This run uses the IHP SG13G2 PDK with a modified .lib file. The gates' delay, capacitance and power values were changed, so the results differ from those of the original IHP SG13G2. The other PDK files (.lef, .gds, wire RC) are unchanged.

### src/rtl/timer_multi_if.sv
// Control/status bundle for timer_multi: prescaler setup, per-channel strobes,
// period write port and the per-channel pulse/running outputs.
interface timer_multi_if #(
    parameter int unsigned WIDTH    = 32,
    parameter int unsigned CHANNELS = 4,
    parameter int unsigned PRESC_W  = 8
);
    localparam int unsigned CH_W = (CHANNELS > 1) ? $clog2(CHANNELS) : 1;

    logic                enable;
    logic [PRESC_W-1:0]  prescale;
    logic [CHANNELS-1:0] start;
    logic [CHANNELS-1:0] stop;
    logic [CHANNELS-1:0] oneshot;
    logic                wr_en;
    logic [CH_W-1:0]     wr_ch;
    logic [WIDTH-1:0]    wr_period;
    logic [CHANNELS-1:0] pulse;
    logic [CHANNELS-1:0] running;

    modport master (
        output enable, prescale, start, stop, oneshot, wr_en, wr_ch, wr_period,
        input  pulse, running
    );

    modport slave (
        input  enable, prescale, start, stop, oneshot, wr_en, wr_ch, wr_period,
        output pulse, running
    );
endinterface

### src/rtl/timer_multi.sv
// Multi-channel programmable timer: CHANNELS independent IDLE/RUN counters
// advanced by one shared prescaler tick, each emitting one-clk registered pulses.
module timer_multi #(
    parameter int unsigned WIDTH    = 32,
    parameter int unsigned CHANNELS = 4,
    parameter int unsigned PRESC_W  = 8,
    parameter int unsigned PERIOD   = 1000
) (
    input logic          clk,
    input logic          reset_n,
    timer_multi_if.slave bus
);
    localparam int unsigned CH_W = (CHANNELS > 1) ? $clog2(CHANNELS) : 1;

    typedef enum logic {IDLE, RUN} state_t;

    logic [PRESC_W-1:0]  presc_cnt, presc_next;
    logic                tick;

    state_t              state       [CHANNELS];
    state_t              state_next  [CHANNELS];
    logic [WIDTH-1:0]    cnt         [CHANNELS];
    logic [WIDTH-1:0]    cnt_next    [CHANNELS];
    logic [WIDTH-1:0]    period      [CHANNELS];
    logic [WIDTH-1:0]    period_next [CHANNELS];
    logic [CHANNELS-1:0] mode, mode_next;
    logic [CHANNELS-1:0] pulse, pulse_next;
    logic [CHANNELS-1:0] running;
    logic [CHANNELS-1:0] wr_hit;

    // ">=" rather than "==" so a prescale lowered beneath the count wraps at once.
    always_comb begin
        tick       = bus.enable && (presc_cnt >= bus.prescale);
        presc_next = presc_cnt;
        if (bus.enable) begin
            presc_next = tick ? '0 : presc_cnt + 1'b1;
        end
    end

    always_comb begin
        wr_hit     = '0;
        mode_next  = mode;
        pulse_next = '0;
        running    = '0;
        for (int unsigned i = 0; i < CHANNELS; i++) begin
            state_next[i]  = state[i];
            cnt_next[i]    = cnt[i];
            period_next[i] = period[i];
            running[i]     = (state[i] == RUN);
            // Out-of-range channel indices match no channel and are dropped.
            wr_hit[i]      = bus.wr_en && (bus.wr_ch == CH_W'(i));

            if (wr_hit[i]) begin
                period_next[i] = bus.wr_period;
                cnt_next[i]    = '0;
            end

            if (bus.enable) begin
                if (bus.stop[i]) begin
                    state_next[i] = IDLE;
                    cnt_next[i]   = '0;
                end else if (bus.start[i]) begin
                    state_next[i] = RUN;
                    cnt_next[i]   = '0;
                    mode_next[i]  = bus.oneshot[i];
                end else if (state[i] == RUN && tick && !wr_hit[i] && period[i] != '0) begin
                    if (cnt[i] < period[i] - 1'b1) begin
                        cnt_next[i] = cnt[i] + 1'b1;
                    end else begin
                        cnt_next[i]   = '0;
                        pulse_next[i] = 1'b1;
                        if (mode[i]) begin
                            state_next[i] = IDLE;
                        end
                    end
                end
            end
        end
    end

    always_ff @(posedge clk) begin
        if (!reset_n) begin
            presc_cnt <= '0;
            mode      <= '0;
            pulse     <= '0;
            for (int unsigned i = 0; i < CHANNELS; i++) begin
                state[i]  <= IDLE;
                cnt[i]    <= '0;
                period[i] <= WIDTH'(PERIOD);
            end
        end else begin
            presc_cnt <= presc_next;
            mode      <= mode_next;
            pulse     <= pulse_next;
            for (int unsigned i = 0; i < CHANNELS; i++) begin
                state[i]  <= state_next[i];
                cnt[i]    <= cnt_next[i];
                period[i] <= period_next[i];
            end
        end
    end

    assign bus.pulse   = pulse;
    assign bus.running = running;
endmodule

### src/flat_wrapper.sv
// flat-port wrapper written by rule: the top's interface ports become plain ports
module timer_multi_flat 
#(
    parameter int unsigned WIDTH    = 32,
    parameter int unsigned CHANNELS = 4,
    parameter int unsigned PRESC_W  = 8,
    parameter int unsigned PERIOD   = 1000
)
  (clk, reset_n, bus_enable, bus_prescale, bus_start, bus_stop, bus_oneshot, bus_wr_en, bus_wr_ch, bus_wr_period, bus_pulse, bus_running);
  timer_multi_if #(.WIDTH(WIDTH), .CHANNELS(CHANNELS), .PRESC_W(PRESC_W)) bus_i ();
  input logic clk;
  input logic reset_n;
  input wire logic [$bits(bus_i.enable)-1:0] bus_enable;
  input wire logic [$bits(bus_i.prescale)-1:0] bus_prescale;
  input wire logic [$bits(bus_i.start)-1:0] bus_start;
  input wire logic [$bits(bus_i.stop)-1:0] bus_stop;
  input wire logic [$bits(bus_i.oneshot)-1:0] bus_oneshot;
  input wire logic [$bits(bus_i.wr_en)-1:0] bus_wr_en;
  input wire logic [$bits(bus_i.wr_ch)-1:0] bus_wr_ch;
  input wire logic [$bits(bus_i.wr_period)-1:0] bus_wr_period;
  output wire logic [$bits(bus_i.pulse)-1:0] bus_pulse;
  output wire logic [$bits(bus_i.running)-1:0] bus_running;
  assign bus_i.enable = bus_enable;
  assign bus_i.prescale = bus_prescale;
  assign bus_i.start = bus_start;
  assign bus_i.stop = bus_stop;
  assign bus_i.oneshot = bus_oneshot;
  assign bus_i.wr_en = bus_wr_en;
  assign bus_i.wr_ch = bus_wr_ch;
  assign bus_i.wr_period = bus_wr_period;
  assign bus_pulse = bus_i.pulse;
  assign bus_running = bus_i.running;
  timer_multi #(.WIDTH(WIDTH), .CHANNELS(CHANNELS), .PRESC_W(PRESC_W), .PERIOD(PERIOD)) u_core (.clk(clk), .reset_n(reset_n), .bus(bus_i));
endmodule
### config.mk
export PLATFORM = ihp-sg13g2
export DESIGN_NAME = timer_multi_flat
export DESIGN_NICKNAME = d
export VERILOG_FILES = /design/src/rtl/timer_multi_if.sv /design/src/rtl/timer_multi.sv /design/src/flat_wrapper.sv
export SDC_FILE = /design/constraint.sdc
export NUM_CORES = 1
export LEC_CHECK = 0
export ABC_AREA = 1
export BUFFER_PORTS_ARGS = -buffer_cell sg13g2_buf_2
export CORE_MARGIN = 20
export CORE_UTILIZATION = 58
export DETAILED_ROUTE_END_ITERATION = 8
export LIB_FILES = /design/modified/sg13g2_stdcell_typ_1p20V_25C.lib
export PLACE_DENSITY = 0.86
export SLEW_MARGIN = 20
export SYNTH_ARGS = -nofsm -noshare
export SYNTH_HDL_FRONTEND = slang
export SYNTH_SLANG_ARGS = --single-unit
### constraint.sdc
create_clock -name clk -period 3.69 [get_ports clk]
set_clock_uncertainty 0.05 [all_clocks]
set_input_delay 0.738 -clock clk [delete_from_list [all_inputs] [get_ports clk]]
set_output_delay 0.738 -clock clk [all_outputs]
set_load 0.05 [all_outputs]
### ihp-sg13g2_excerpts/config.mk
# Some lines of ihp-sg13g2/config.mk
# A value set with ?= is a default, which the design's own settings replace.
export DONT_USE_CELLS += \
sg13g2_lgcp_1 \
sg13g2_sighold \
sg13g2_slgcp_1 \
sg13g2_dfrbp_2
export IO_PLACER_V ?= Metal2
export IO_PLACER_H ?= Metal3
export MIN_ROUTING_LAYER    ?= Metal2
export MAX_ROUTING_LAYER    ?= Metal5
### ihp-sg13g2_excerpts/tech.lef
# Some lines of ihp-sg13g2/lef/sg13g2_tech.lef
LAYER Metal2
  TYPE ROUTING ;
  DIRECTION VERTICAL ;
  PITCH 0.48 ;
  WIDTH 0.20 ;
END Metal2
LAYER Metal3
  TYPE ROUTING ;
  DIRECTION HORIZONTAL ;
  PITCH 0.42 ;
  WIDTH 0.20 ;
END Metal3
LAYER Metal4
  TYPE ROUTING ;
  DIRECTION VERTICAL ;
  PITCH 0.48 ;
  WIDTH 0.20 ;
END Metal4
LAYER Metal5
  TYPE ROUTING ;
  DIRECTION HORIZONTAL ;
  PITCH 0.42 ;
  WIDTH 0.20 ;
END Metal5
# Some lines of ihp-sg13g2/lef/sg13g2_stdcell.lef
SITE CoreSite
  CLASS CORE ;
  SIZE 0.48 BY 3.78 ;
END CoreSite
### ihp-sg13g2_excerpts/setRC.tcl
# Some lines of ihp-sg13g2/setRC.tcl
# Resistance in kohm and capacitance in pF, per um of wire. Final timing uses extracted values instead.
set_layer_rc -layer Metal2 -resistance 2.53519E-03 -capacitance 1.69121E-04
set_layer_rc -layer Metal3 -resistance 1.54329E-03 -capacitance 1.82832E-04
set_layer_rc -layer Metal4 -resistance 6.31424E-04 -capacitance 1.66454E-04
set_layer_rc -layer Metal5 -resistance 6.84051E-04 -capacitance 8.57431E-05
set_wire_rc -signal -resistance 2.07259E-03 -capacitance 1.73072E-04
set_wire_rc -clock -resistance 2.48603E-03 -capacitance 1.44812E-04
### ihp-sg13g2_excerpts/modified/cells.lib
/* modified .lib: these are not the original PDK's values */
/* Excerpt of the modified library that the flow read. It holds, for a selection of cell families,
   the type with the most instances after synthesis of run 1. Some cells of the worst setup path
   after layout of run 1 are included. Delay tables are given for some arcs of that path, cut to the
   rows and columns near its slews and loads. The other tables are samples, cut to their first index
   points. Other cells, attributes and tables are omitted. */
/* /design/modified/sg13g2_stdcell_typ_1p20V_25C.lib (modified) */
library (sg13g2_stdcell_typ_1p20V_25C) {
  delay_model : table_lookup;
  capacitive_load_unit (1,pf);
  leakage_power_unit : "1pW";
  time_unit : "1ns";
  voltage_unit : "1V";
  nom_voltage : 1.2;
  power_lut_template (POWER_7x7ds1) {
    variable_1 : input_transition_time;
    variable_2 : total_output_net_capacitance;
  }
  lu_table_template (TIMING_DELAY_7x7ds1) {
    variable_1 : input_net_transition;
    variable_2 : total_output_net_capacitance;
  }
  power_lut_template (passive_POWER_7x1ds1) {
    variable_1 : input_transition_time;
  }
  cell (sg13g2_a21oi_1) {
    area : 9.072;
    cell_leakage_power : 81.2787;
    pin (Y) {
      direction : "output";
      function : "!((A1*A2)+B1)";
      timing () {
        related_pin : "A1";
        timing_sense : negative_unate;
        timing_type : combinational;
        cell_rise (TIMING_DELAY_7x7ds1) {
          index_1 ("0.0186, 0.0966");
          index_2 ("0.001, 0.0234, 0.039");
          values ( \
            "0.0539467, 0.205508, 0.309046", \
            "0.083545, 0.242836, 0.346862" \
          );
        }
      }
      internal_power () {
        related_pin : "B1";
        rise_power (POWER_7x7ds1) {
          index_1 ("0.0186, 0.0966, 0.174");
          index_2 ("0.001, 0.0234");
          values ( \
            "0.00171973, 0.00206285", \
            "0.00167415, 0.00187201", \
            "0.00179224, 0.00181331" \
          );
        }
      }
    }
    pin (A1) {
      direction : "input";
      capacitance : 0.0029235;
    }
    pin (A2) {
      direction : "input";
      capacitance : 0.00295801;
    }
    pin (B1) {
      direction : "input";
      capacitance : 0.00279194;
    }
  }
  cell (sg13g2_and2_1) {
    area : 9.072;
    cell_leakage_power : 178.893;
    pin (X) {
      direction : "output";
      function : "(A*B)";
      timing () {
        related_pin : "A";
        timing_sense : positive_unate;
        timing_type : combinational;
        cell_rise (TIMING_DELAY_7x7ds1) {
          index_1 ("0.0186, 0.0966");
          index_2 ("0.001, 0.0234");
          values ( \
            "0.0835348, 0.170203", \
            "0.124094, 0.211989" \
          );
        }
      }
    }
    pin (A) {
      direction : "input";
      capacitance : 0.00259341;
    }
    pin (B) {
      direction : "input";
      capacitance : 0.00258684;
    }
  }
  cell (sg13g2_buf_1) {
    area : 7.2576;
    cell_leakage_power : 78.3251;
    pin (X) {
      direction : "output";
      function : "A";
      timing () {
        related_pin : "A";
        timing_sense : positive_unate;
        timing_type : combinational;
        cell_fall (TIMING_DELAY_7x7ds1) {
          index_1 ("0.174, 0.3294, 0.6408");
          index_2 ("0.001, 0.0234");
          values ( \
            "0.198191, 0.307312", \
            "0.249523, 0.365827", \
            "0.3171, 0.446071" \
          );
        }
      }
    }
    pin (A) {
      direction : "input";
      capacitance : 0.00174281;
    }
  }
  cell (sg13g2_dfrbpq_1) {
    area : 48.9888;
    cell_leakage_power : 352.256;
    pin (Q) {
      direction : "output";
      function : "IQ";
    }
    pin (CLK) {
      direction : "input";
      capacitance : 0.00240962;
      internal_power () {
        rise_power (passive_POWER_7x1ds1) {
          index_1 ("0.0186, 0.0966");
          values ( \
            "0.0123724, 0.0119398" \
          );
        }
      }
    }
    pin (D) {
      direction : "input";
      capacitance : 0.00123507;
    }
    pin (RESET_B) {
      direction : "input";
      capacitance : 0.00442539;
    }
    ff (IQ,IQN) {
      clear : "RESET_B'";
      clocked_on : "CLK";
      next_state : "D";
    }
  }
  cell (sg13g2_dfrbpq_2) {
    area : 50.8032;
    pin (Q) {
      direction : "output";
      function : "IQ";
      timing () {
        related_pin : "CLK";
        timing_sense : non_unate;
        timing_type : rising_edge;
        cell_fall (TIMING_DELAY_7x7ds1) {
          index_1 ("0.0186, 0.0966, 0.174");
          index_2 ("0.001, 0.0468");
          values ( \
            "0.251862, 0.346045", \
            "0.308603, 0.402678", \
            "0.346829, 0.440896" \
          );
        }
      }
    }
    pin (CLK) {
      direction : "input";
      capacitance : 0.00241778;
    }
    pin (D) {
      direction : "input";
      capacitance : 0.00123825;
    }
    pin (RESET_B) {
      direction : "input";
      capacitance : 0.00446373;
    }
    ff (IQ,IQN) {
      clear : "RESET_B'";
      clocked_on : "CLK";
      next_state : "D";
    }
  }
  cell (sg13g2_inv_1) {
    area : 5.4432;
    cell_leakage_power : 64.2633;
    pin (Y) {
      direction : "output";
      function : "!(A)";
      timing () {
        related_pin : "A";
        timing_sense : negative_unate;
        timing_type : combinational;
        cell_rise (TIMING_DELAY_7x7ds1) {
          index_1 ("0.0186, 0.0966, 0.174");
          index_2 ("0.001, 0.0234");
          values ( \
            "0.0240607, 0.0993294", \
            "0.0466051, 0.149033", \
            "0.0578674, 0.188405" \
          );
        }
      }
    }
    pin (A) {
      direction : "input";
      capacitance : 0.0029248;
    }
  }
  cell (sg13g2_nand2_1) {
    area : 7.2576;
    cell_leakage_power : 100.745;
    pin (Y) {
      direction : "output";
      function : "!(A*B)";
      timing () {
        related_pin : "B";
        timing_sense : negative_unate;
        timing_type : combinational;
        cell_fall (TIMING_DELAY_7x7ds1) {
          index_1 ("0.0186, 0.0966, 0.174");
          index_2 ("0.001, 0.0234");
          values ( \
            "0.0350609, 0.128175", \
            "0.0596944, 0.16506", \
            "0.0739712, 0.196359" \
          );
        }
      }
      internal_power () {
        related_pin : "B";
        rise_power (POWER_7x7ds1) {
          index_1 ("0.0186, 0.0966, 0.174");
          index_2 ("0.001, 0.0234");
          values ( \
            "0.00205242, 0.00220766", \
            "0.00189191, 0.00206443", \
            "0.00201432, 0.00199954" \
          );
        }
      }
    }
    pin (A) {
      direction : "input";
      capacitance : 0.00303023;
    }
    pin (B) {
      direction : "input";
      capacitance : 0.00312703;
    }
  }
  cell (sg13g2_nand3_1) {
    area : 9.072;
    pin (Y) {
      direction : "output";
      function : "!(A*B*C)";
      timing () {
        related_pin : "B";
        timing_sense : negative_unate;
        timing_type : combinational;
        cell_rise (TIMING_DELAY_7x7ds1) {
          index_1 ("0.0186, 0.0966, 0.174");
          index_2 ("0.001, 0.0234");
          values ( \
            "0.0295372, 0.0930953", \
            "0.057047, 0.136423", \
            "0.0721303, 0.171405" \
          );
        }
      }
      timing () {
        related_pin : "C";
        timing_sense : negative_unate;
        timing_type : combinational;
        cell_fall (TIMING_DELAY_7x7ds1) {
          index_1 ("0.0186, 0.0966");
          index_2 ("0.001, 0.0234");
          values ( \
            "0.0571511, 0.192513", \
            "0.0828929, 0.223763" \
          );
        }
      }
    }
    pin (A) {
      direction : "input";
      capacitance : 0.00302376;
    }
    pin (B) {
      direction : "input";
      capacitance : 0.00315996;
    }
    pin (C) {
      direction : "input";
      capacitance : 0.00312813;
    }
  }
  cell (sg13g2_nor2_1) {
    area : 7.2576;
    cell_leakage_power : 65.5096;
    pin (Y) {
      direction : "output";
      function : "!(A+B)";
    }
    pin (A) {
      direction : "input";
      capacitance : 0.00246295;
    }
    pin (B) {
      direction : "input";
      capacitance : 0.00236444;
    }
  }
  cell (sg13g2_nor2_2) {
    area : 10.8864;
    pin (Y) {
      direction : "output";
      function : "!(A+B)";
      timing () {
        related_pin : "A";
        timing_sense : negative_unate;
        timing_type : combinational;
        cell_rise (TIMING_DELAY_7x7ds1) {
          index_1 ("0.0186, 0.0966");
          index_2 ("0.001, 0.0234, 0.039");
          values ( \
            "0.0409704, 0.110451, 0.157622", \
            "0.0652372, 0.142374, 0.190373" \
          );
        }
      }
    }
    pin (A) {
      direction : "input";
      capacitance : 0.00470069;
    }
    pin (B) {
      direction : "input";
      capacitance : 0.0045395;
    }
  }
  cell (sg13g2_nor3_2) {
    area : 16.3296;
    pin (Y) {
      direction : "output";
      function : "!(A+B+C)";
      timing () {
        related_pin : "B";
        timing_sense : negative_unate;
        timing_type : combinational;
        cell_rise (TIMING_DELAY_7x7ds1) {
          index_1 ("0.0966, 0.174, 0.3294");
          index_2 ("0.001, 0.0468");
          values ( \
            "0.0928133, 0.310428", \
            "0.107957, 0.337662", \
            "0.12669, 0.389663" \
          );
        }
      }
    }
    pin (A) {
      direction : "input";
      capacitance : 0.00466535;
    }
    pin (B) {
      direction : "input";
      capacitance : 0.00465896;
    }
    pin (C) {
      direction : "input";
      capacitance : 0.0045132;
    }
  }
  cell (sg13g2_o21ai_1) {
    area : 9.072;
    cell_leakage_power : 100.046;
    pin (Y) {
      direction : "output";
      function : "!((A1+A2)*B1)";
      timing () {
        related_pin : "A1";
        timing_sense : negative_unate;
        timing_type : combinational;
        cell_rise (TIMING_DELAY_7x7ds1) {
          index_1 ("0.0186, 0.0966");
          index_2 ("0.001, 0.0234, 0.039");
          values ( \
            "0.0909044, 0.304133, 0.450138", \
            "0.129674, 0.348204, 0.494594" \
          );
        }
      }
    }
    pin (A1) {
      direction : "input";
      capacitance : 0.00316926;
    }
    pin (A2) {
      direction : "input";
      capacitance : 0.00314016;
    }
    pin (B1) {
      direction : "input";
      capacitance : 0.00301705;
    }
  }
  cell (sg13g2_or2_1) {
    area : 9.072;
    cell_leakage_power : 104.554;
    pin (X) {
      direction : "output";
      function : "(A+B)";
      timing () {
        related_pin : "A";
        timing_sense : positive_unate;
        timing_type : combinational;
        cell_rise (TIMING_DELAY_7x7ds1) {
          index_1 ("0.0186, 0.0966, 0.174");
          index_2 ("0.001, 0.0234, 0.039");
          values ( \
            "0.0563667, 0.122341, 0.165774", \
            "0.0935304, 0.160028, 0.203514", \
            "0.117497, 0.184864, 0.228309" \
          );
        }
      }
    }
    pin (A) {
      direction : "input";
      capacitance : 0.00237;
    }
    pin (B) {
      direction : "input";
      capacitance : 0.00220524;
    }
  }
  cell (sg13g2_tiehi) {
    area : 7.2576;
    cell_leakage_power : 37.743;
    pin (L_HI) {
      direction : "output";
      function : "1";
    }
  }
  cell (sg13g2_xnor2_1) {
    area : 14.5152;
    cell_leakage_power : 229.825;
    pin (Y) {
      direction : "output";
      function : "!(A^B)";
      timing () {
        related_pin : "A";
        timing_sense : non_unate;
        timing_type : combinational;
        cell_rise (TIMING_DELAY_7x7ds1) {
          index_1 ("0.0186, 0.0966");
          index_2 ("0.001, 0.0234");
          values ( \
            "0.0598357, 0.205057", \
            "0.0901316, 0.240441" \
          );
        }
      }
    }
    pin (A) {
      direction : "input";
      capacitance : 0.00427256;
    }
    pin (B) {
      direction : "input";
      capacitance : 0.00386712;
    }
  }
}
The following results are with the modified .lib, not the original.
### The excerpt's cells in the synthesized netlist of run 1

Instances and area:

| library cell | count | total area (um2) |
|---|---|---|
| nand2_1 | 614 | 4456.2 |
| a21oi_1 | 329 | 2984.7 |
| nor2_1 | 303 | 2199.1 |
| nand3_1 | 302 | 2739.7 |
| dfrbpq_1 | 276 | 13520.9 |
| inv_1 | 265 | 1442.4 |
| buf_1 | 186 | 1349.9 |
| o21ai_1 | 169 | 1533.2 |
| xnor2_1 | 129 | 1872.5 |
| nor2_2 | 32 | 348.4 |
| nor3_2 | 18 | 293.9 |
| or2_1 | 5 | 45.4 |
| and2_1 | 3 | 27.2 |
| tiehi | 1 | 7.3 |
| types not in the excerpt (22) | 465 | 6239.0 |
| total | 3097 | 39059.7 |

### Slew, load and delay along the final worst setup path of run 1

Loads are pin plus wire capacitance. Wire resistance can move a delay away from a plain table lookup.

| launch | value |
|---|---|
| kind | register to register |
| launch clock arrival | 0.6288 ns |

Arc by arc:

| library cell | pins | edge in and out | wire delay to the input (ns) | slew at the input (ns) | fanout | load capacitance (pF) | cell delay (ns) | output arrival (ns) |
|---|---|---|---|---|---|---|---|---|
| dfrbpq_2 | CLK -> Q | rise -> fall | 0.0000 | 0.0504 | 3 | 0.0154 | 0.3045 | 0.9333 |
| nor2_2 | A -> Y | fall -> rise | 0.0003 | 0.0552 | 4 | 0.0172 | 0.1052 | 1.0388 |
| nand4_1 | D -> Y | rise -> fall | 0.0002 | 0.0946 | 3 | 0.0113 | 0.1911 | 1.2300 |
| nor3_2 | B -> Y | fall -> rise | 0.0000 | 0.1614 | 3 | 0.0094 | 0.1474 | 1.3775 |
| nand4_1 | A -> Y | rise -> fall | 0.0001 | 0.1101 | 2 | 0.0139 | 0.1950 | 1.5726 |
| nor3_2 | B -> Y | fall -> rise | 0.0003 | 0.1874 | 4 | 0.0155 | 0.1830 | 1.7559 |
| nand4_1 | B -> Y | rise -> fall | 0.0002 | 0.1473 | 2 | 0.0112 | 0.1967 | 1.9528 |
| nor3_2 | B -> Y | fall -> rise | 0.0001 | 0.1623 | 2 | 0.0089 | 0.1448 | 2.0978 |
| nand3_1 | B -> Y | rise -> fall | 0.0001 | 0.1072 | 5 | 0.0212 | 0.2128 | 2.3107 |
| nor2_1 | B -> Y | fall -> rise | 0.0001 | 0.1963 | 3 | 0.0126 | 0.1683 | 2.4791 |
| nand2_1 | A -> Y | rise -> fall | 0.0001 | 0.1493 | 3 | 0.0129 | 0.1294 | 2.6087 |
| nand2_1 | A -> Y | fall -> rise | 0.0001 | 0.1038 | 2 | 0.0078 | 0.0713 | 2.6800 |
| nand2_1 | A -> Y | rise -> fall | 0.0000 | 0.0553 | 1 | 0.0049 | 0.0587 | 2.7388 |
| nand2_1 | A -> Y | fall -> rise | 0.0000 | 0.0449 | 2 | 0.0084 | 0.0533 | 2.7922 |
| nand2_1 | A -> Y | rise -> fall | 0.0000 | 0.0622 | 1 | 0.0045 | 0.0591 | 2.8513 |
| nor2_1 | B -> Y | fall -> rise | 0.0000 | 0.0441 | 2 | 0.0090 | 0.0955 | 2.9468 |
| nand3_1 | C -> Y | rise -> fall | 0.0000 | 0.0963 | 1 | 0.0034 | 0.0978 | 3.0447 |
| nor2_1 | B -> Y | fall -> rise | 0.0000 | 0.0586 | 1 | 0.0057 | 0.0793 | 3.1240 |
| nand2_1 | B -> Y | rise -> fall | 0.0001 | 0.0723 | 1 | 0.0047 | 0.0688 | 3.1929 |
| nand3_1 | B -> Y | fall -> rise | 0.0000 | 0.0428 | 3 | 0.0139 | 0.0774 | 3.2703 |
| nand3_1 | B -> Y | rise -> fall | 0.0002 | 0.0810 | 5 | 0.0387 | 0.3073 | 3.5778 |
| buf_1 | A -> X | fall -> fall | 0.0003 | 0.3442 | 4 | 0.0198 | 0.3510 | 3.9291 |
| nand3_1 | B -> Y | fall -> rise | 0.0001 | 0.1428 | 1 | 0.0051 | 0.0827 | 4.0119 |
| nand2_1 | A -> Y | rise -> fall | 0.0000 | 0.0600 | 1 | 0.0034 | 0.0533 | 4.0653 |

| at the end point | value |
|---|---|
| arrival | 4.0653 ns |
| required time | 4.1036 ns |
| slack | 0.0383 ns |

The following results are with the modified .lib, not the original.
==> flow_metrics.env, run 1 <==
export IMPL_cts_sinks=276
export IMPL_fin_crit_ns=3.65
export IMPL_reg2reg_slack_ns=0.04
export IMPL_post_synth_top_count_cell="nand2_1"
export IMPL_r2r_start="u_core.period[2][1]$_SDFFE_PN0P_"
export IMPL_grt_pass1_vias=19300
export IMPL_via_per_inst=6.07
export IMPL_syn_area_per_cell_um2=12.6
export IMPL_wl_metal4_um=6870
export IMPL_holdPathEnd="u_core.mode[2]$_SDFFE_PN0P_"
export IMPL_whs_path_depth=3
export IMPL_seqCellArea_um2=13500
export IMPL_synth_cells=3097
export IMPL_drc=0
export IMPL_rsz0062_at_grt="yes"
export IMPL_path_max_fanout=5
export IMPL_netlist_top_cells_count="nand2_1, a21oi_1, nor2_1, nand3_1, dfrbpq_1"
export IMPL_h_tree_depth=3
export IMPL_hp_start="bus_oneshot[2]"
export IMPL_yosys_area_top_type="dfrbpq_1"
export IMPL_vias=21000
export IMPL_setup_violations_final=0
export IMPL_track_usage_pct=11.2
export IMPL_end_kind="flip-flop"
export IMPL_cts_reportedPaths_clkPinSlew_ns=0.05
export IMPL_wl_per_cell_um=23.1
export IMPL_cts_buffers=44
export IMPL_path_common_cell="nand2_1"
export IMPL_detailedRoute_firstPassIterationCount=5
export IMPL_pre_cts_ws_ns=-0.193
export IMPL_dieArea_um2=89700
export IMPL_nWellTaps=0
export IMPL_start_util_pct=59.5
export IMPL_drv_fanout=0
export IMPL_area_delta_synth_final_pct=8.07
export IMPL_fillerInstances=3314
export IMPL_clock_latency_ns=0.63
export IMPL_final_antenna_net_count=0
export IMPL_place_congestion=0.482
export IMPL_multi_input_area_um2=19800
export IMPL_drtIter0Drc=1569
export IMPL_io_buffer_count=65
export IMPL_wl_um=80100
export IMPL_post_route_period_util_pct=99.0
export IMPL_cpPeakStageDelay_ns=0.35
export IMPL_hold_ws_ns=0.301
export IMPL_worst_ep_required_time_ns=4.10
export IMPL_antenna_cells=0
export IMPL_wl_metal2_um=40800
export IMPL_drive_gt1_share_pct=9.50
export IMPL_critPathSlowestCell="buf_1"
export IMPL_synth_top_area_share_pct=34.6
export IMPL_ys_ff_latch=276
export IMPL_ys_flop_type="dfrbpq_1"
export IMPL_tightestPinTransition_ns=0.643
export IMPL_outcome="completed"
export IMPL_max_freq_mhz=274
export IMPL_path_cells="nor2_2 > nand4_1 > nor3_2 > nand4_1 > nor3_2 > nand4_1 > nor3_2 > nand3_1 > nor2_1 > nand2_1 > nand2_1 > nand2_1 > nand2_1 > nand2_1 > nor2_1 > nand3_1 > nor2_1 > nand2_1 > nand3_1 > nand3_1 > buf_1 > nand3_1 > nand2_1"
export IMPL_reg2reg_depth=23
export IMPL_worst_setup_path_type="flip-flop to flip-flop"
export IMPL_final_util_pct=64.3
export IMPL_final_nets=3517
export IMPL_slew_viol_final=0
export IMPL_max_slew_margin_rel_pct=74.3
export IMPL_holdBufCountCts=0
export IMPL_ys_warn_count=1
export IMPL_p_per_area_nw_per_um2=168
export IMPL_die_height_um=300
export IMPL_r2r_end="u_core.cnt[2][31]$_SDFF_PN0_"
export IMPL_hold_violations=0
export IMPL_overflow=0
export IMPL_drv_cap=0
export IMPL_clockRootBuffer="buf_8"
export IMPL_antenna_found_initial=0
export IMPL_p_leak_nw=1200
export IMPL_grt_pass1_wl_um=123000
export IMPL_ir_drop_mv=4.94
export IMPL_critPathLaunchType="flip-flop"
export IMPL_yosysUniqueCellTypes=36
export IMPL_hp_class="input port to flip-flop"
export IMPL_arrival_ns=4.07
export IMPL_metal3_length_um=32300
export IMPL_fp_coreArea_um2=65600
export IMPL_clk_path_buf_depth=3
export IMPL_io_pins=66
export IMPL_die_x_um=300
export IMPL_synth_area_leaders="dfrbpq_1, nand2_1, a21oi_1"
export IMPL_tritoncts="done"
export IMPL_syn_area_um2=39100
export IMPL_hpwl_um=60100
export IMPL_ys_seq_area_share_pct=34.6
export IMPL_setup_ws_ns=0.0383
export IMPL_rows=67
export IMPL_grt_max_degree=9
## per-layer routing
| metal | vias up | global-route usage, % | share of wire, % |
|---|---|---|---|
| Metal5 | - | 0 | 0.19 |
| Metal4 | 18 | 0.780 | 8.6 |
| Metal3 | 1042 | 16.4 | 40 |
| Metal2 | 9441 | 28.9 | 51 |
| Metal1 | 10500 | - | - |
## worst max path at each step
| stage | from | to | slack, ns | depth (start not counted) |
|---|---|---|---|---|
| 3_5_place_dp | u_core.period[3][1]$_SDFFE_PN0P_ | u_core.cnt[3][6]$_SDFF_PN0_ | -0.19 | 27 |
| 6_report | u_core.period[2][1]$_SDFFE_PN0P_ | u_core.cnt[2][31]$_SDFF_PN0_ | 0.04 | 23 |
| 5_1_grt | u_core.period[2][1]$_SDFFE_PN0P_ | u_core.cnt[2][31]$_SDFF_PN0_ | -0.31 | 23 |
| 3_3_place_gp | u_core.period[2][0]$_SDFFE_PN0P_ | u_core.cnt[2][5]$_SDFF_PN0_ | 0.09 | 19 |
| 2_1_floorplan | u_core.period[1][0]$_SDFFE_PN0P_ | u_core.cnt[1][5]$_SDFF_PN0_ | 0.12 | 29 |
| 4_1_cts | u_core.period[3][2]$_SDFFE_PN0P_ | u_core.cnt[3][6]$_SDFF_PN0_ | 0.01 | 26 |
## stage by stage
step | cells | instance area (um2) | setup TNS [ns] | total power [W]
final | 3463 | 42200 | 0 | 0.00708
after global routing | 3463 | 42200 | -17.46 | 0.00725
after CTS | 3383 | 41100 | 0 | 0.00706
after detailed placement | 3328 | 39000 | -4.41 | 0.00506
after global placement | 3328 | 39000 | 0 | 0.00504
after floorplan | 3372 | 41100 | 0 | 0.00495
## flip-flops by register name, indices dropped and copies added, names as in the netlist
register and flops:
u_core.state 4, u_core.period 128, u_core.bus.pulse 4, u_core.mode 4, u_core.presc_cnt 8, u_core.cnt 128
## timing repair
item                       in CTS  in global routing
hold endpoints to repair        0                  0
setup endpoints to repair      54                132
setup buffers                   5                 80
pin swaps                       5                 65
resized for setup              18                120
## kinds of logic after synthesis
| kind of cell | share of synthesized area, % |
|---|---|
| other | 0.0186 |
| buffers and inverters | 15.4 |
| AOI/OAI and AO/OA | 12.3 |
| xor gates and xnor gates | 5.54 |
| DFF | 34.6 |
| and+or+nand+nor | 32.1 |
## cell usage in the layout, fill, tap and decap left out, types with 46 or more instances in the layout
cell type	Yosys	routed
dfrbpq_1	276	260
nor2_2	32	46
nor2_1	303	289
xnor2_1	129	129
inv_1	265	262
nand3_1	302	302
a21oi_1	329	320
nor3_1	72	67
nor2b_1	52	49
buf_2	67	94
nand4_1	50	50
o21ai_1	169	169
tiehi	1	276
nand2_1	614	581
nand2_2	19	52
buf_1	186	283
## report_power, final
part	switching [W]	internal (W)
Sequential	0.0000375	0.00457
Combinational	0.000302	0.000103
Clock	0.000825	0.00123
Total	0.00116	0.00591
## critical path, delay by kind of cell, from the launching register on
| kind | cells | cell delay [ns] |
|---|---|---|
| simple gates | 22 | 2.79 |
| flops | 1 | 0.30 |
| buf+inv | 1 | 0.35 |
## layout make-up
type | count | share of cell area (%)
clock buffers | 49 | 4.80
repair buffers | 394 | 7.84
multi-input cells | 2196 | 46.9
clock inverters | 1 | 0.0258
tie cells | 276 | 4.75
inverters | 271 | 3.58
flip-flops and latches | 276 | 32.1
Note: power is estimated with default switching activity, not from simulation.
==> run 2, diff against run 1 <==
- CORE_UTILIZATION: 58 -> 51
- CTS_CLUSTER_DIAMETER: unset -> 150
- PLACE_DENSITY: 0.86 -> 0.77
The following results are with the modified .lib, not the original.
==> run 2 against run 1 <==
Against the previous run: the run now ends with setup timing unresolved; worst setup slack lost 0.25 ns; first-iteration DRC count is 34% lower; global-route usage shrank 1.5 points; cell count rose by 1.2%; hold slack got worse by 0.015 ns; design area up 0.77%; count of clock-buffer cells in the layout did not move; largest cell class unchanged.
==> flow_metrics.env, run 2 (same netlist as run 1, synthesis figures left out) <==
export IMPL_holdBufCountCts=0
export IMPL_drv_cap=0
export IMPL_cts_sinks=276
export IMPL_swShare_pct=16.6
export IMPL_ir_drop_mv=9.17
export IMPL_tightestPinTransition_ns=0.514
export IMPL_final_nets=3558
export IMPL_overflow=0
export IMPL_cts_buffers=44
export IMPL_metal3_length_um=33300
export IMPL_pwr_share_clk_pct=29.3
export IMPL_via_per_inst=5.69
export IMPL_die_x_um=317
export IMPL_final_cell_mix="nand2_1, a21oi_1, buf_1"
export IMPL_wl_metal2_um=38700
export IMPL_worst_setup_path_type="flip-flop to flip-flop"
export IMPL_worst_path_buf_inv=20
export IMPL_worst_ep_required_time_ns=4.08
export IMPL_cpPeakStageDelay_ns=0.31
export IMPL_die_height_um=317
export IMPL_hpwl_um=57700
export IMPL_start_util_pct=51.9
export IMPL_hold_ws_ns=0.286
export IMPL_wl_metal4_um=4150
export IMPL_tritoncts="done"
export IMPL_p_int_w=0.00591
export IMPL_path_cells="buf_1 > buf_1 > buf_1 > buf_1 > buf_1 > buf_1 > buf_1 > buf_1 > buf_1 > buf_1 > buf_1 > buf_1 > buf_1 > buf_1 > buf_1 > buf_1 > buf_1 > buf_1 > buf_1 > buf_1 > nor2_1 > nor3_1"
export IMPL_hold_violations=0
export IMPL_max_slew_margin_rel_pct=79.5
export IMPL_cp_top_family="buffers and inverters"
export IMPL_outcome="finished with violations"
export IMPL_grt_max_degree=9
export IMPL_dieArea_um2=100000
export IMPL_rsz0062_at_grt="yes"
export IMPL_fp_coreArea_um2=75200
export IMPL_final_antenna_net_count=0
export IMPL_rows=72
export IMPL_place_congestion=0.483
export IMPL_antenna_cells=0
export IMPL_cts_reportedPaths_clkPinSlew_ns=0.05
export IMPL_vias=19900
export IMPL_finalSetupTns_ns=-0.216
export IMPL_track_usage_pct=9.65
export IMPL_drive_gt1_share_pct=9.22
export IMPL_h_tree_depth=3
export IMPL_p_leak_nw=1540
export IMPL_area_delta_synth_final_pct=8.90
export IMPL_final_common_cell="nand2_1"
export IMPL_path_common_cell="buf_1"
export IMPL_violations="setup timing"
export IMPL_wl_um=76100
export IMPL_grt_pass1_wl_um=117000
export IMPL_max_freq_mhz=256
export IMPL_drc=0
export IMPL_wl_per_cell_um=21.7
export IMPL_clockRootBuffer="buf_8"
export IMPL_critPathLaunchType="flip-flop"
export IMPL_grt_pass1_vias=18900
export IMPL_arrival_ns=4.30
export IMPL_fin_crit_ns=3.91
export IMPL_detailedRoute_firstPassIterationCount=5
export IMPL_critPathSlowestCell="dfrbpq_2"
export IMPL_setup_ws_ns=-0.216
export IMPL_slew_viol_final=0
export IMPL_nWellTaps=0
export IMPL_setup_violations_final=1
export IMPL_post_route_period_util_pct=106
export IMPL_clk_path_buf_depth=3
export IMPL_comb_power_share_pct=5.7
export IMPL_io_pins=66
export IMPL_p_seq_share_pct=65.0
export IMPL_path_max_fanout=3
export IMPL_end_kind="flip-flop"
export IMPL_antenna_found_initial=0
export IMPL_hp_class="input port to flip-flop"
export IMPL_drv_fanout=0
export IMPL_largestRegisters="u_core.cnt (128), u_core.period (128), u_core.presc_cnt (8)"
export IMPL_clock_latency_ns=0.65
export IMPL_io_buffer_count=65
export IMPL_p_per_area_nw_per_um2=167
export IMPL_drtIter0Drc=1028
export IMPL_p_sw_w=0.00118
## run 2: cell types whose count changed in the layout (fill, tap and decap cells not counted), moves of 7 or more
cell,change
buf_1,+28
nand2_2,-13
nand2_1,+13
buf_8,+7
a21oi_2,-8
a21oi_1,+8
## run 2: timing repair
item	4_1_cts	5_1_grt
setup buffers	2	113
pin swaps	5	59
endpoints found under the hold margin	0	0
gates resized for setup	11	121
setup endpoints to repair	25	131
## run 2: worst min-delay path, delay by kind of cell
kind / cells / cell delay (ns)
buf+inv: 1 / 0.10
simple gates: 2 / 0.09
## run 2: final timing paths
check	slack, ns	to	from	cells after the start
setup / recovery	-0.22	u_core.period[2][1]$_SDFFE_PN0P_	u_core.period[2][1]$_SDFFE_PN0P_	22
hold / removal	0.29	u_core.mode[3]$_SDFFE_PN0P_	bus_oneshot[3]	3
setup reg to reg	-0.22	u_core.period[2][1]$_SDFFE_PN0P_	u_core.period[2][1]$_SDFFE_PN0P_	22
hold reg to reg	0.38	u_core.mode[3]$_SDFFE_PN0P_	u_core.mode[3]$_SDFFE_PN0P_	2
## run 2: power by group through the flow
stage | clock network, W | registers (W) | logic [W]
6_report | 0.00208 | 0.00461 | 0.000403
5_1_grt | 0.00221 | 0.00461 | 0.000459
4_1_cts | 0.00210 | 0.00461 | 0.000382
3_5_place_dp | 0 | 0.00468 | 0.000378
3_3_place_gp | 0 | 0.00468 | 0.000374
2_1_floorplan | 0 | 0.00466 | 0.000286
## run 2: area by class of cell
class / count / area, um2
clock buffer: 49 / 2030
sequential: 276 / 13600
fill: 4351 / 32700
tie: 276 / 2000
timing repair buffer: 435 / 3710
clock inverter: 1 / 10.9
multi-input combinational: 2196 / 19700
inverter: 271 / 1510
## run 2: layer usage
metal   vias up  global-route usage, %  share of wire, %
Metal1    10600                      -                 -
Metal2     8796                   23.5                51
Metal3      542                   15.7                44
Metal4        2                  0.123               5.5
Metal5        -                      0            0.0039
## run 2: per-stage QoR
| stage | utilization [%] | cell area [um2] | worst slack, ns | std cells | total power (W) |
|---|---|---|---|---|---|
| 5_1_grt | 56.5 | 42500 | -0.537 | 3504 | 0.00728 |
| 4_1_cts | 54.7 | 41200 | 0.0150 | 3391 | 0.00708 |
| 2_1_floorplan | - | 41100 | 0.118 | 3372 | 0.00495 |
| 6_report | 56.5 | 42500 | -0.216 | 3504 | 0.00709 |
| 3_3_place_gp | 51.9 | 39000 | -0.0232 | 3339 | 0.00505 |
| 3_5_place_dp | 51.9 | 39000 | -0.0919 | 3339 | 0.00506 |
==> run 3, diff against run 2 <==
- CORE_MARGIN: 20 -> unset
- HOLD_SLACK_MARGIN: unset -> 0.06
The following results are with the modified .lib, not the original.
==> run 3 against run 2 <==
Against the previous run: the flow now finishes without violations; via count fell by 0.67%; design area fell by 1.3%; critical path depth fell by 3; sequential cell count did not move; sequential share of layout area rose by 0.42 points; core utilization fell by 0.76 points; routed wire length fell by 1.3%; non-clock buffer count fell by 57; largest cell class unchanged; global-route usage rose by 0.19 points; worst setup slack improved by 0.38 ns; count of clock-buffer cells in the layout did not move.
==> flow_metrics.env, run 3 (same netlist as run 1, synthesis figures left out) <==
export IMPL_outcome="completed"
export IMPL_p_seq_share_pct=65.3
export IMPL_die_height_um=312
export IMPL_drc=0
export IMPL_place_congestion=0.479
export IMPL_holdBufCountCts=0
export IMPL_area_delta_synth_final_pct=7.44
export IMPL_via_per_inst=5.75
export IMPL_comb_power_share_pct=5.6
export IMPL_swShare_pct=16.3
export IMPL_final_nets=3501
export IMPL_final_antenna_net_count=0
export IMPL_grt_max_degree=9
export IMPL_overflow=0
export IMPL_drtIter0Drc=1193
export IMPL_h_tree_depth=3
export IMPL_path_common_cell="nand3_1"
export IMPL_critPathSlowestCell="buf_8"
export IMPL_pwr_share_clk_pct=29.1
export IMPL_io_pins=66
export IMPL_fin_crit_ns=3.53
export IMPL_final_cell_mix="nand2_1, a21oi_1, nand3_1"
export IMPL_dp_cells=3340
export IMPL_clk_path_buf_depth=3
export IMPL_vias=19800
export IMPL_grt_pass1_wl_um=118000
export IMPL_antenna_found_initial=0
export IMPL_cts_buffers=44
export IMPL_rsz0062_at_grt="yes"
export IMPL_antenna_cells=0
export IMPL_setup_violations_final=0
export IMPL_clockRootBuffer="buf_8"
export IMPL_io_buffer_count=65
export IMPL_p_sw_w=0.00115
export IMPL_crit_start="u_core.period[2][1]$_SDFFE_PN0P_"
export IMPL_r2r_end="u_core.cnt[2][6]$_SDFF_PN0_"
export IMPL_max_freq_mhz=284
export IMPL_arrival_ns=3.92
export IMPL_p_int_w=0.00591
export IMPL_max_slew_margin_rel_pct=70.5
export IMPL_path_cells="nor2_2 > nand4_1 > nor3_2 > nand4_1 > nor3_2 > nand4_1 > nor3_2 > nand3_1 > nor3_2 > nand3_1 > inv_2 > nand3b_1 > xor2_1 > a21oi_1 > nand3_1 > nand3_1 > buf_8 > nand3_1 > nand2_1"
export IMPL_rows=72
export IMPL_endpoint="u_core.cnt[2][6]$_SDFF_PN0_"
export IMPL_end_kind="flip-flop"
export IMPL_path_max_fanout=8
export IMPL_cts_sinks=276
export IMPL_largestRegisters="u_core.cnt (128), u_core.period (128), u_core.presc_cnt (8)"
export IMPL_die_x_um=312
export IMPL_reg2reg_slack_ns=0.16
export IMPL_r2r_start="u_core.period[2][1]$_SDFFE_PN0P_"
export IMPL_drv_fanout=0
export IMPL_track_usage_pct=9.84
export IMPL_wl_um=75100
export IMPL_hold_violations=0
export IMPL_reg2reg_depth=19
export IMPL_slew_viol_final=0
export IMPL_clock_latency_ns=0.63
export IMPL_post_route_period_util_pct=95.6
export IMPL_ir_drop_mv=5.54
export IMPL_tritoncts="done"
export IMPL_final_util_pct=55.8
export IMPL_grt_pass1_vias=18900
export IMPL_detailedRoute_firstPassIterationCount=5
export IMPL_hpwl_um=58200
export IMPL_worst_setup_path_type="flip-flop to flip-flop"
export IMPL_final_common_cell="nand2_1"
export IMPL_drive_gt1_share_pct=8.88
export IMPL_wl_per_cell_um=21.8
export IMPL_dieArea_um2=97200
export IMPL_fp_coreArea_um2=75200
export IMPL_cts_reportedPaths_clkPinSlew_ns=0.05
export IMPL_tightestPinTransition_ns=0.740
export IMPL_stdcell_count=3447
export IMPL_hp_class="input port to flip-flop"
export IMPL_p_per_area_nw_per_um2=168
export IMPL_worst_ep_required_time_ns=4.08
export IMPL_start_util_pct=51.9
export IMPL_critPathLaunchType="flip-flop"
export IMPL_cpPeakStageDelay_ns=0.34
export IMPL_p_leak_nw=1550
export IMPL_drv_cap=0
export IMPL_nWellTaps=0
[run 3: cell count changes in the layout (fill, tap and decap cells not counted), sizes merged]
cell and change:
buf -57
[run 3: power groups by stage]
stage | combinational (W) | sequential, W | clock (W)
global placement | 0.000375 | 0.00468 | 0
finish | 0.000398 | 0.00461 | 0.00206
detailed placement | 0.000380 | 0.00468 | 0
global route | 0.000451 | 0.00461 | 0.00219
CTS | 0.000383 | 0.00461 | 0.00208
floorplan | 0.000286 | 0.00466 | 0
[run 3: critical path, delay by kind of cell, from the launching register on]
kind | cells | cell delay (ns)
simple gates | 15 | 2.33
buf+inv | 2 | 0.41
flops | 1 | 0.30
xor+xnor | 1 | 0.16
compound gates | 1 | 0.10
[run 3: worst min-delay path by stage]
stage,from,endpoint,depth (start not counted)
2_1_floorplan,u_core.presc_cnt[2]$_SDFFE_PN0P_,u_core.presc_cnt[2]$_SDFFE_PN0P_,2
5_1_grt,bus_oneshot[1],u_core.mode[1]$_SDFFE_PN0P_,3
6_report,bus_oneshot[3],u_core.mode[3]$_SDFFE_PN0P_,3
3_5_place_dp,u_core.presc_cnt[2]$_SDFFE_PN0P_,u_core.presc_cnt[2]$_SDFFE_PN0P_,2
4_1_cts,bus_oneshot[1],u_core.mode[1]$_SDFFE_PN0P_,3
3_3_place_gp,u_core.presc_cnt[2]$_SDFFE_PN0P_,u_core.presc_cnt[2]$_SDFFE_PN0P_,2
[run 3: per-stage QoR]
| step | hold slack, ns | worst slack [ns] | instance area [um2] | setup TNS [ns] | power (W) |
|---|---|---|---|---|---|
| floorplan | 0.334 | 0.118 | 41100 | 0 | 0.00495 |
| detailed placement | 0.357 | -0.0494 | 39100 | -0.758 | 0.00506 |
| global route | 0.239 | -0.145 | 42000 | -4.65 | 0.00726 |
| finish | 0.308 | 0.164 | 42000 | 0 | 0.00707 |
| global placement | 0.348 | 0.0689 | 39100 | 0 | 0.00505 |
| CTS | 0.258 | 0.0157 | 41200 | 0 | 0.00707 |
[run 3: layout make-up]
class,count,area [um2]
clock buffers,49,2030
clock inverters,1,10.9
fillers,4375,33300
inverters,271,1510
multi-input cells,2196,19700
flip-flops and latches,276,13600
tie cells,276,2000
repair buffers,378,3140
[run 3: what timing repair did]
action | CTS | global route
pin swaps | 1 | 43
setup buffers | 3 | 54
endpoints found under the setup margin | 27 | 130
resized for setup | 7 | 97
[run 3: per-layer routing]
| metal | GRT usage, % | up-vias | wire length [um] |
|---|---|---|---|
| Metal3 | 16.1 | 531 | 33300 |
| Metal2 | 23.7 | 8772 | 38200 |
| Metal1 | - | 10500 | - |
| Metal5 | 0 | - | 57 |
| Metal4 | 0.353 | 4 | 3550 |
